## src/rtl/sap1_control_sequencer.sv

```systemverilog
// SAP-1 control sequencer: fetch/execute T-state counter with opcode decode.
// Drives one-hot bus-driver selects, register load strobes, PC and ALU controls.
module sap1_control_sequencer #(
    parameter int unsigned OPCODE_WIDTH = 4,
    parameter int unsigned NUM_STEPS    = 5
) (
    input  logic                    i_clk,
    input  logic                    i_reset,
    input  logic                    i_enable,
    input  logic [OPCODE_WIDTH-1:0] i_opcode,
    input  logic                    i_carry,
    input  logic                    i_zero,
    output logic                    o_a_reg_out,
    output logic                    o_b_reg_out,
    output logic                    o_alu_out,
    output logic                    o_ram_out,
    output logic                    o_instruction_reg_out,
    output logic                    o_program_counter_out,
    output logic                    o_a_reg_in,
    output logic                    o_b_reg_in,
    output logic                    o_mar_in,
    output logic                    o_ram_in,
    output logic                    o_instruction_reg_in,
    output logic                    o_out_reg_in,
    output logic                    o_pc_inc,
    output logic                    o_pc_load,
    output logic                    o_alu_sub,
    output logic [2:0]              o_step,
    output logic                    o_halted
);

    localparam logic [2:0] LastStep = 3'(NUM_STEPS - 1);

    localparam logic [3:0] OpLda = 4'h1;
    localparam logic [3:0] OpAdd = 4'h2;
    localparam logic [3:0] OpSub = 4'h3;
    localparam logic [3:0] OpSta = 4'h4;
    localparam logic [3:0] OpLdi = 4'h5;
    localparam logic [3:0] OpJmp = 4'h6;
    localparam logic [3:0] OpJc  = 4'h7;
    localparam logic [3:0] OpJz  = 4'h8;
    localparam logic [3:0] OpOut = 4'hE;
    localparam logic [3:0] OpHlt = 4'hF;

    logic [2:0] step_q, step_d;
    logic       halted_q, halted_d;
    logic [3:0] opcode;
    logic       run;

    assign opcode = 4'(i_opcode);

    // Reset is folded in so outputs drop the instant reset rises, not at the next edge.
    assign run = i_enable & ~halted_q & ~i_reset;

    always_comb begin
        step_d   = step_q;
        halted_d = halted_q;
        if (i_enable && !halted_q) begin
            if (step_q == 3'd2 && opcode == OpHlt) begin
                halted_d = 1'b1;
                step_d   = 3'd0;
            end else if (step_q == LastStep) begin
                step_d = 3'd0;
            end else begin
                step_d = step_q + 3'd1;
            end
        end
    end

    always_ff @(posedge i_clk or posedge i_reset) begin
        if (i_reset) begin
            step_q   <= 3'd0;
            halted_q <= 1'b0;
        end else begin
            step_q   <= step_d;
            halted_q <= halted_d;
        end
    end

    always_comb begin
        o_a_reg_out           = 1'b0;
        o_b_reg_out           = 1'b0;
        o_alu_out             = 1'b0;
        o_ram_out             = 1'b0;
        o_instruction_reg_out = 1'b0;
        o_program_counter_out = 1'b0;
        o_a_reg_in            = 1'b0;
        o_b_reg_in            = 1'b0;
        o_mar_in              = 1'b0;
        o_ram_in              = 1'b0;
        o_instruction_reg_in  = 1'b0;
        o_out_reg_in          = 1'b0;
        o_pc_inc              = 1'b0;
        o_pc_load             = 1'b0;
        o_alu_sub             = 1'b0;
        if (run) begin
            case (step_q)
                3'd0: begin
                    o_program_counter_out = 1'b1;
                    o_mar_in              = 1'b1;
                end
                3'd1: begin
                    o_ram_out            = 1'b1;
                    o_instruction_reg_in = 1'b1;
                    o_pc_inc             = 1'b1;
                end
                3'd2: begin
                    case (opcode)
                        OpLda, OpAdd, OpSub, OpSta: begin
                            o_instruction_reg_out = 1'b1;
                            o_mar_in              = 1'b1;
                        end
                        OpLdi: begin
                            o_instruction_reg_out = 1'b1;
                            o_a_reg_in            = 1'b1;
                        end
                        OpJmp: begin
                            o_instruction_reg_out = 1'b1;
                            o_pc_load             = 1'b1;
                        end
                        OpJc: begin
                            o_instruction_reg_out = i_carry;
                            o_pc_load             = i_carry;
                        end
                        OpJz: begin
                            o_instruction_reg_out = i_zero;
                            o_pc_load             = i_zero;
                        end
                        OpOut: begin
                            o_a_reg_out  = 1'b1;
                            o_out_reg_in = 1'b1;
                        end
                        default: ;
                    endcase
                end
                3'd3: begin
                    case (opcode)
                        OpLda: begin
                            o_ram_out  = 1'b1;
                            o_a_reg_in = 1'b1;
                        end
                        OpAdd, OpSub: begin
                            o_ram_out  = 1'b1;
                            o_b_reg_in = 1'b1;
                        end
                        OpSta: begin
                            o_a_reg_out = 1'b1;
                            o_ram_in    = 1'b1;
                        end
                        default: ;
                    endcase
                end
                3'd4: begin
                    if (opcode == OpAdd || opcode == OpSub) begin
                        o_alu_out  = 1'b1;
                        o_a_reg_in = 1'b1;
                        o_alu_sub  = (opcode == OpSub);
                    end
                end
                default: ;
            endcase
        end
    end

    assign o_step   = step_q;
    assign o_halted = halted_q;

endmodule
```

## config.mk

```make
export PLATFORM = ihp-sg13g2
export DESIGN_NAME = sap1_control_sequencer
export DESIGN_NICKNAME = d
export VERILOG_FILES = /design/src/rtl/sap1_control_sequencer.sv
export SDC_FILE = /design/constraint.sdc
export NUM_CORES = 1
export LEC_CHECK = 0
export BUFFER_PORTS_ARGS = -buffer_cell sg13g2_buf_2
export CORE_AREA = 18 18 81 84
export DETAILED_ROUTE_END_ITERATION = 8
export DIE_AREA = 0 0 99 102
export PLACE_DENSITY = 0.49
export SYNTH_ARGS = -nofsm -noshare
export SYNTH_HDL_FRONTEND = slang
export SYNTH_SLANG_ARGS = --single-unit
```

## constraint.sdc

```tcl
create_clock -name i_clk -period 2.1 [get_ports i_clk]
set_input_delay 0 -clock i_clk [delete_from_list [all_inputs] [get_ports i_clk]]
set_output_delay 0 -clock i_clk [all_outputs]
set_load 0.01 [all_outputs]
```

==> results of run 1 <==
layout make-up:
| cell class | instances | area share |
|---|---|---|
| clock buffers | 3 | 0.02329 |
| inverters | 6 | 0.02795 |
| multi-input cells | 62 | 0.5357 |
| flip-flops and latches | 4 | 0.1677 |
| tie cells | 1 | 0.006211 |
| repair buffers | 32 | 0.2391 |
per-stage QoR:
stage / setup WS, ns / total power, mW / cell area, um2 / util / cells
floorplan: 1.354 / 0.3528 / 943.5 / - / 79
finish: 0.9640 / 0.4511 / 1168 / 0.2914 / 108
detailed placement: 1.114 / 0.4084 / 1141 / 0.2846 / 105
CTS: 0.9618 / 0.4555 / 1168 / 0.2914 / 108
global placement: 1.158 / 0.4065 / 1141 / 0.2846 / 105
global route: 0.8579 / 0.4912 / 1168 / 0.2914 / 108
Yosys cell counts, types with 2 or more instances:
library cell | instances | area share
a21o_1 | 2 | 0.027
a21oi_1 | 6 | 0.058
buf_1 | 2 | 0.015
buf_4 | 3 | 0.046
dfrbpq_1 | 4 | 0.21
inv_1 | 6 | 0.035
mux2_1 | 2 | 0.038
nand2_1 | 3 | 0.023
nand2b_1 | 4 | 0.038
nand3_1 | 6 | 0.058
nand3b_1 | 3 | 0.040
nand4_1 | 2 | 0.023
nor2_1 | 8 | 0.062
nor2b_1 | 7 | 0.067
nor3_1 | 3 | 0.029
o21ai_1 | 5 | 0.048
or2_1 | 2 | 0.019
or3_1 | 2 | 0.027
logic make-up after synthesis:
kind of cell | after synthesis
compound gates | 13
xor+xnor | 1
simple gates | 45
mux | 3
other cells | 1
flops | 4
buf+inv | 12
where the power goes:
| part | internal [mW] | switching, mW |
|---|---|---|
| Sequential | 0.153 | 0.0268 |
| Clock | 0.0278 | 0.0185 |
| Combinational | 0.111 | 0.113 |
| Total | 0.293 | 0.158 |
worst max path at each step:
stage                            end  slack (ns)
6_report       o_instruction_reg_out        0.96
5_1_grt        o_instruction_reg_out        0.86
4_1_cts        o_instruction_reg_out        0.96
3_5_place_dp   o_instruction_reg_out        1.11
3_3_place_gp   o_instruction_reg_out        1.16
2_1_floorplan               o_pc_inc        1.35
flip-flops by register name (all words and copies together), names as in the netlist:
register  cells
o_step        3
o_halted      1
layer usage:
metal | global-route usage | share of wire
Metal2 | 0.08839 | 0.55
Metal5 | 0 | 0
Metal4 | 0 | 0.0033
Metal3 | 0.05797 | 0.45
worst max-delay path: stages, from the launching register on:
cell      delay (ns)
dfrbpq_1        0.22
buf_1           0.17
nor2b_1         0.16
nand3_1         0.17
nor4_2          0.17
buf_2           0.11
==> summary.txt, run 1 <==
Clock root buffer master: buf_2
Worst endpoint required time: 2.10 ns
Seq/Total Area, Yosys: 0.2077
Clock skew: 0.001170 ns
R2r setup slk: 1.22 ns
Pre-antenna DRT Iters: 4
Ys Warns: 1
Syn nets: 88
Via density: 5.593
Simple-gate share of the synthesized area: 0.4558
CTS Hold Bufs: 0
CTS Buf Count: 3
Post-synthesis xor/xnor area fraction: 0.01538
Routed WL: 2404 um
Clk Latency, worst-skew pair: 0.13 ns
Post-CTS sizing: 0
Slew HR: 0.9195
Multi-input combinational cell area: 626.0 um2
# DRC: 0
Crit path DAT: 1.14 ns
Post-DP HPWL: 2035 um
Hold WC Path Type: in -> reg
Metal3 Wirelength: 1078 um
Max IR drop VDD: 0.4944 mV
Synthesized-area fraction occupied by ao, oa, aoi and oai cells: 0.1327
Tapcell count: 0
Worst-Margin Slew: 0.2018 ns
Core ar.: 4010 um2
Setup crit end kind: output pin
Mapped Cells: 79
Number of I/O port buffers: 26
Metal2 WL: 1317 um
Fill cells: 295
Setup crit start: o_step[1]$_DFFE_PP0P_
Top FF cell, synth: dfrbpq_1
CTS max path bufs: 2
Largest net degree at the start of global routing: 9
DR WL Metal4: 8 um
Setup bufs post-CTS: 0
Worst R2R Path Depth: 4
Setup Viol. Count Final: 0
RSZ-0062 raised after global routing: false
Max-fanout violation count: 0
Chip Height: 102 um
Fin crit period: 1.136 ns
Pwr/cell area: 386.1 nW/um2
H-tree level count: 1
Sinks on Clock Net: 4
Global route overflow: 0
Leakage: 178.3 nW
Setup CP Type: reg -> out
Final period utilization: 0.5409
Mapped Area: 943.5 um2
Layout cell share with drive strength beyond 1: 0.3056
Die Area: 10100 um2
Hold depth: 3
Commonest non-fill, non-tap cell in the layout: buf_2
Hold Crit Endpoint: o_halted$_DFFE_PP0P_
Library cells used by synthesis: 27
Hold slack final: 0.1364 ns
Drt wl/cell: 22.26 um
Mux cell area share after synthesis: 0.05962
Area grow syn2layout: 23.85%
I/O pin total: 28
# rows: 17
CTS tree: done
Hold Crit Start: i_enable
Initial antenna violation count: 0
Nets: 119
Die X: 99 um
Achievable Freq: 880.3 MHz
Synth Area per Inst: 11.94 um2
Register area: 196.0 um2
Fin Setup TNS: 0 ns
Number of global-route vias before repair: 648
Total GRT Usage: 0.03588
Worst Setup Start Kind: register
DRT iter0 DRCs: 64
Worst-path fanout max: 8
Maximum capacitance violations: 0
Status: finished clean
Reg clk slew, reported paths: 0.03 ns
Commonest non-fill, non-tap cells in the layout: 29 x buf_2, 8 x nor2_1, 7 x nor2b_1
Yosys reg bits: 4
Antenna viol nets, final: 0
Fin. Hold Viols: 0
First-pass GRT wire length: 4111 um
Final Max Tran Viols: 0
FF-to-FF End: o_halted$_DFFE_PP0P_
Routed via count: 604
Final GP Congestion: 0.4906
Ant. Diodes: 0
RR Startpoint: o_step[1]$_DFFE_PP0P_
Initial Utilization: 0.2353
Largest family of logic cells by synthesized area: simple AND/OR/NAND/NOR gates
Power figures use the tool's default switching activity.
==> run 2: changes to the inputs <==
--- a/config.mk
+++ b/config.mk
@@ -9,7 +9,7 @@
 export CORE_AREA = 18 18 81 84
 export DETAILED_ROUTE_END_ITERATION = 8
 export DIE_AREA = 0 0 99 102
-export PLACE_DENSITY = 0.49
+export PLACE_DENSITY = 0.51
 export SYNTH_ARGS = -nofsm -noshare
 export SYNTH_HDL_FRONTEND = slang
 export SYNTH_SLANG_ARGS = --single-unit
==> constraint.sdc (replaced) <==
create_clock -name i_clk -period 0.97 [get_ports i_clk]
set_input_delay 0 -clock i_clk [delete_from_list [all_inputs] [get_ports i_clk]]
set_output_delay 0 -clock i_clk [all_outputs]
set_load 0.01 [all_outputs]
==> run 2 against run 1 <==
Compared with the run above:
- cell count up 9.3%
- combinational power rose to 2.5 times the previous value
- non-clock buffer count increased by 10
- clock power grew 130%
- register-to-register slack worse by 1.0 ns
- sequential share of layout area is 0.95 points lower
- cell area is 9.9% higher
- largest cell class unchanged
- via count is 8.1% higher
==> summary.txt, run 2 (same netlist as run 1, synthesis figures left out) <==
Status: finished clean
Hold Crit Start: i_enable
CTS Buf Count: 3
Chip Height: 102 um
Worst-path fanout max: 6
Worst Setup Start Kind: register
Fin Setup TNS: 0 ns
Worst R2R Path Depth: 4
Hold WC Path Type: in -> reg
Final GP Congestion: 0.4963
RR Startpoint: o_step[0]$_DFFE_PP0P_
Initial antenna violation count: 0
Final period utilization: 0.9183
H-tree level count: 1
Setup Viol. Count Final: 0
RSZ-0062 raised after global routing: true
CTS max path bufs: 2
Sinks on Clock Net: 4
Achievable Freq: 1123 MHz
DRT iter0 DRCs: 50
Worst endpoint required time: 0.97 ns
Clock skew: 0.004045 ns
Setup CP Type: reg -> out
First-pass GRT wire length: 4269 um
Post-DP HPWL: 2089 um
Nets: 129
Area grow syn2layout: 36.15%
Largest net degree at the start of global routing: 9
Commonest non-fill, non-tap cell in the layout: buf_2
Number of I/O port buffers: 26
# rows: 17
Hold Crit Endpoint: o_halted$_DFFE_PP0P_
Hold depth: 3
R2r setup slk: 0.18 ns
Ant. Diodes: 0
Fin crit period: 0.8908 ns
I/O pin total: 28
Clock root buffer master: buf_2
Drt wl/cell: 22.42 um
# DRC: 0
Crit path DAT: 0.89 ns
Pre-antenna DRT Iters: 4
Setup crit end kind: output pin
Core ar.: 4010 um2
Max IR drop VDD: 6.792 mV
Max-fanout violation count: 0
Placed cells: 105
Layout cell share with drive strength beyond 1: 0.3814
Initial Utilization: 0.2353
Routed WL: 2646 um
FF-to-FF End: o_step[2]$_DFFE_PP0P_
Global route overflow: 0
Clk Latency, worst-skew pair: 0.14 ns
CTS tree: done
Antenna viol nets, final: 0
Tapcell count: 0
Post-route insts no fill: 118
Worst-Margin Slew: 0.1605 ns
Fin. Hold Viols: 0
Leakage: 169.7 nW
Die Area: 10100 um2
Commonest non-fill, non-tap cells in the layout: 30 x buf_2, 15 x buf_1, 6 x nand3_1, 6 x nor2_1, 6 x inv_1
Routed via count: 653
Total GRT Usage: 0.03817
Die X: 99 um
Reg clk slew, reported paths: 0.03 ns
Maximum capacitance violations: 0
Number of global-route vias before repair: 664
Pwr/cell area: 848.0 nW/um2
Slew HR: 0.9360
Max reg flops: 3
Via density: 5.534
Final Max Tran Viols: 0
run 2: cell types whose count changed in the layout (fill, tap and decap cells not counted), sizes merged:
cell	delta
buf	+10
run 2: critical path: stages, from the launching register on:
cell      delay, ns
dfrbpq_2       0.19
nor2b_2        0.11
buf_1          0.11
nand2_2        0.08
nor4_2         0.15
buf_2          0.12
run 2: cell type report:
cell class / instances / area (um2)
fill: 311 / 2725
timing repair buffer: 42 / 353.8
sequential: 4 / 203.2
multi-input combinational: 62 / 660.4
tie: 1 / 7.258
inverter: 6 / 32.66
clock buffer: 3 / 27.22
run 2: metrics by stage:
stage,utilization,hold WS [ns],setup WS (ns),power (mW),instance area [um2]
floorplan,-,0.03930,0.2238,0.7637,943.5
global placement,0.2846,0.2272,0.1298,0.8878,1141
detailed placement,0.2846,0.2393,0.1250,0.8878,1141
CTS,0.2973,0.1357,0.01855,1.006,1192
global route,0.3204,0.1346,-0.02945,1.181,1285
finish,0.3204,0.1379,0.07922,1.089,1285
run 2: worst max path at each step:
stage | from | end | slack, ns | cells after the start
finish | o_halted$_DFFE_PP0P_ | o_a_reg_out | 0.08 | 5
global route | o_halted$_DFFE_PP0P_ | o_ram_in | -0.03 | 4
CTS | o_halted$_DFFE_PP0P_ | o_b_reg_in | 0.02 | 5
detailed placement | o_step[1]$_DFFE_PP0P_ | o_instruction_reg_out | 0.13 | 4
global placement | o_step[1]$_DFFE_PP0P_ | o_a_reg_out | 0.13 | 4
floorplan | o_step[2]$_DFFE_PP0P_ | o_pc_inc | 0.22 | 4
run 2: per-layer routing:
layer | routed length [um] | up-vias | part of all wire | GRT usage
Metal5 | 0 | - | 0 | 0
Metal4 | 43 | 0 | 0.016 | 0
Metal3 | 1136 | 12 | 0.43 | 0.05983
Metal2 | 1466 | 290 | 0.55 | 0.09638
Metal1 | - | 351 | - | -
run 2: where the power goes:
group | total, mW | switching (mW) | internal [mW]
Combinational | 0.564 | 0.271 | 0.293
Sequential | 0.418 | 0.0708 | 0.347
Clock | 0.108 | 0.0472 | 0.0604
run 2: repair_timing:
| item | CTS | global route |
|---|---|---|
| pin swaps | 1 | 5 |
| hold buffers | 0 | 0 |
| resized for setup | 1 | 11 |
| setup endpoints to repair | 4 | 12 |
| setup buffers | 3 | 7 |
==> run 3: changes to the inputs <==
--- a/config.mk
+++ b/config.mk
@@ -6,9 +6,9 @@
 export NUM_CORES = 1
 export LEC_CHECK = 0
 export BUFFER_PORTS_ARGS = -buffer_cell sg13g2_buf_2
-export CORE_AREA = 18 18 81 84
+export CORE_AREA = 20 20 83 86
 export DETAILED_ROUTE_END_ITERATION = 8
-export DIE_AREA = 0 0 99 102
+export DIE_AREA = 0 0 103 106
 export PLACE_DENSITY = 0.51
 export SYNTH_ARGS = -nofsm -noshare
 export SYNTH_HDL_FRONTEND = slang
==> run 3 against run 2 <==
Compared with the run above:
- die area up 8.1%
- critical endpoint is now o_ram_out
- non-clock buffer count up 1
- critical path depth up 1
- combinational power down 1%
- cell count up 0.85%
- register-to-register slack worse by 0.05 ns
- utilization up 1.8 points
- highest routed layer unchanged
==> summary.txt, run 3 (same netlist as run 1, synthesis figures left out) <==
Status: finished clean
Core ar.: 3774 um2
Sum of buffers and inverters on the critical path: 3
CTS Buf Count: 3
Routed WL: 2644 um
Post-DP HPWL: 2159 um
Fill cells: 276
I/O pin total: 28
CTS max path bufs: 2
Nets: 130
Maximum capacitance violations: 0
Initial antenna violation count: 0
# rows: 16
Max stage delay cell, worst path: dfrbpq_2
Slew HR: 0.9291
Drt wl/cell: 22.22 um
Area grow syn2layout: 35.38%
RSZ-0062 raised after global routing: true
Number of global-route vias before repair: 677
Layout cell share with drive strength beyond 1: 0.3529
DRT iter0 DRCs: 41
Setup CP Type: reg -> out
H-tree level count: 1
Initial Utilization: 0.2500
Peak per-stage delay on the critical path: 0.19 ns
Worst endpoint required time: 0.97 ns
Setup crit end kind: output pin
Fin crit period: 0.9173 ns
Commonest non-fill, non-tap cells in the layout: 30 x buf_2, 16 x buf_1, 7 x nor2_1
Setup Viol. Count Final: 0
Pwr/cell area: 836.4 nW/um2
Achievable Freq: 1090 MHz
Setup WS pre-CTS: 0.1222 ns
Total GRT Usage: 0.03506
Max-fanout violation count: 0
Fin. Hold Viols: 0
Die X: 103 um
Antenna viol nets, final: 0
Crit path DAT: 0.92 ns
Global route overflow: 0
Final Max Tran Viols: 0
Reg clk slew, reported paths: 0.03 ns
Reg power frac: 0.386
Hold WC Path Type: in -> reg
Switch Pwr: 372.9 uW
Final period utilization: 0.9457
Via density: 5.513
Max reg flops: 3
Max IR drop VDD: 4.019 mV
Worst-path cell chain: nor2b_2, nand3_1, buf_1, buf_1, nor2b_1, buf_2
Final GP Congestion: 0.5198
# DRC: 0
Clock skew: 0.004029 ns
Leakage: 158.1 nW
First-pass GRT wire length: 4190 um
Worst Setup Start Kind: register
Number of I/O port buffers: 26
Sinks on Clock Net: 4
Routed via count: 656
Top delay family on crit path: simple AND/OR/NAND/NOR gates
Final setup margin: 0.05269 ns
Die Area: 10920 um2
Tapcell count: 0
Largest net degree at the start of global routing: 8
Clock root buffer master: buf_2
Comb power frac: 0.522
Worst-Margin Slew: 0.1778 ns
CTS Hold Bufs: 0
Commonest non-fill, non-tap cell in the layout: buf_2
Ant. Diodes: 0
Top cell by count, worst path: buf_1
Clk Latency, worst-skew pair: 0.13 ns
Final Util: 0.3385
Worst-path fanout max: 6
CTS tree: done
Pre-antenna DRT Iters: 5
Cell-internal power: 695.4 uW
Clk pwr share: 0.092
Net Sw Frac: 0.3490
Chip Height: 106 um
==> run 3: cell count changes in the layout (fill, tap and decap cells not counted), sizes merged <==
cell / before / now
buf: 45 / 46
==> run 3: cell type report <==
class                   count  area, um2  share of cell area
multi-input cells          62      647.7              0.5071
inverters                   6      32.66             0.02557
flip-flops and latches      4      201.4              0.1577
repair buffers             43      361.1              0.2827
tie cells                   1      7.258            0.005682
clock buffers               3      27.22             0.02131
==> run 3: power groups by stage <==
stage	clock network [mW]	logic, mW	registers, mW
final	0.0986	0.557	0.413
after global routing	0.111	0.632	0.421
after CTS	0.102	0.504	0.404
after detailed placement	0	0.491	0.404
after global placement	0	0.492	0.398
after floorplan	0	0.368	0.396
==> run 3: final timing paths <==
| kind | from | end | slack, ns | cells past startpoint |
|---|---|---|---|---|
| max | o_halted$_DFFE_PP0P_ | o_ram_out | 0.05 | 6 |
| min | i_enable | o_halted$_DFFE_PP0P_ | 0.14 | 3 |
| max reg2reg | o_step[1]$_DFFE_PP0P_ | o_halted$_DFFE_PP0P_ | 0.13 | 5 |
| min reg2reg | o_halted$_DFFE_PP0P_ | o_halted$_DFFE_PP0P_ | 0.37 | 2 |
| max in group asynchronous | i_reset | o_step[0]$_DFFE_PP0P_ | 0.75 | 2 |
| min in group asynchronous | i_reset | o_step[1]$_DFFE_PP0P_ | 0.19 | 2 |
==> run 3: worst register-to-register path: stages (launching register included) <==
cell      delay, ns
dfrbpq_2       0.21
buf_2          0.11
nand3b_1       0.11
buf_1          0.09
nor2_1         0.09
a21o_1         0.12
==> run 3: through the flow <==
step                      std cells  cell area, um2   TNS (ns)  hold slack [ns]  total power [mW]
after floorplan                  79           943.5          0          0.03930            0.7637
after global placement          106            1149          0           0.2311            0.8901
after detailed placement        106            1149          0           0.2357            0.8941
after CTS                       112            1201  -0.008972           0.1396             1.010
after global routing            119            1277   -0.05774           0.1529             1.163
final                           119            1277          0           0.1430             1.068
==> run 3: timing repair <==
item                       CTS  global route
setup endpoints to repair    4            12
resized for setup            1             8
gates cloned                 0             0
pin swaps                    3             3
setup buffers                3             7
==> run 3: metal layers <==
| layer | track usage | wire (um) |
|---|---|---|
| Metal5 | 0 | 0 |
| Metal4 | 0 | 68 |
| Metal3 | 0.05596 | 1216 |
| Metal2 | 0.08920 | 1360 |
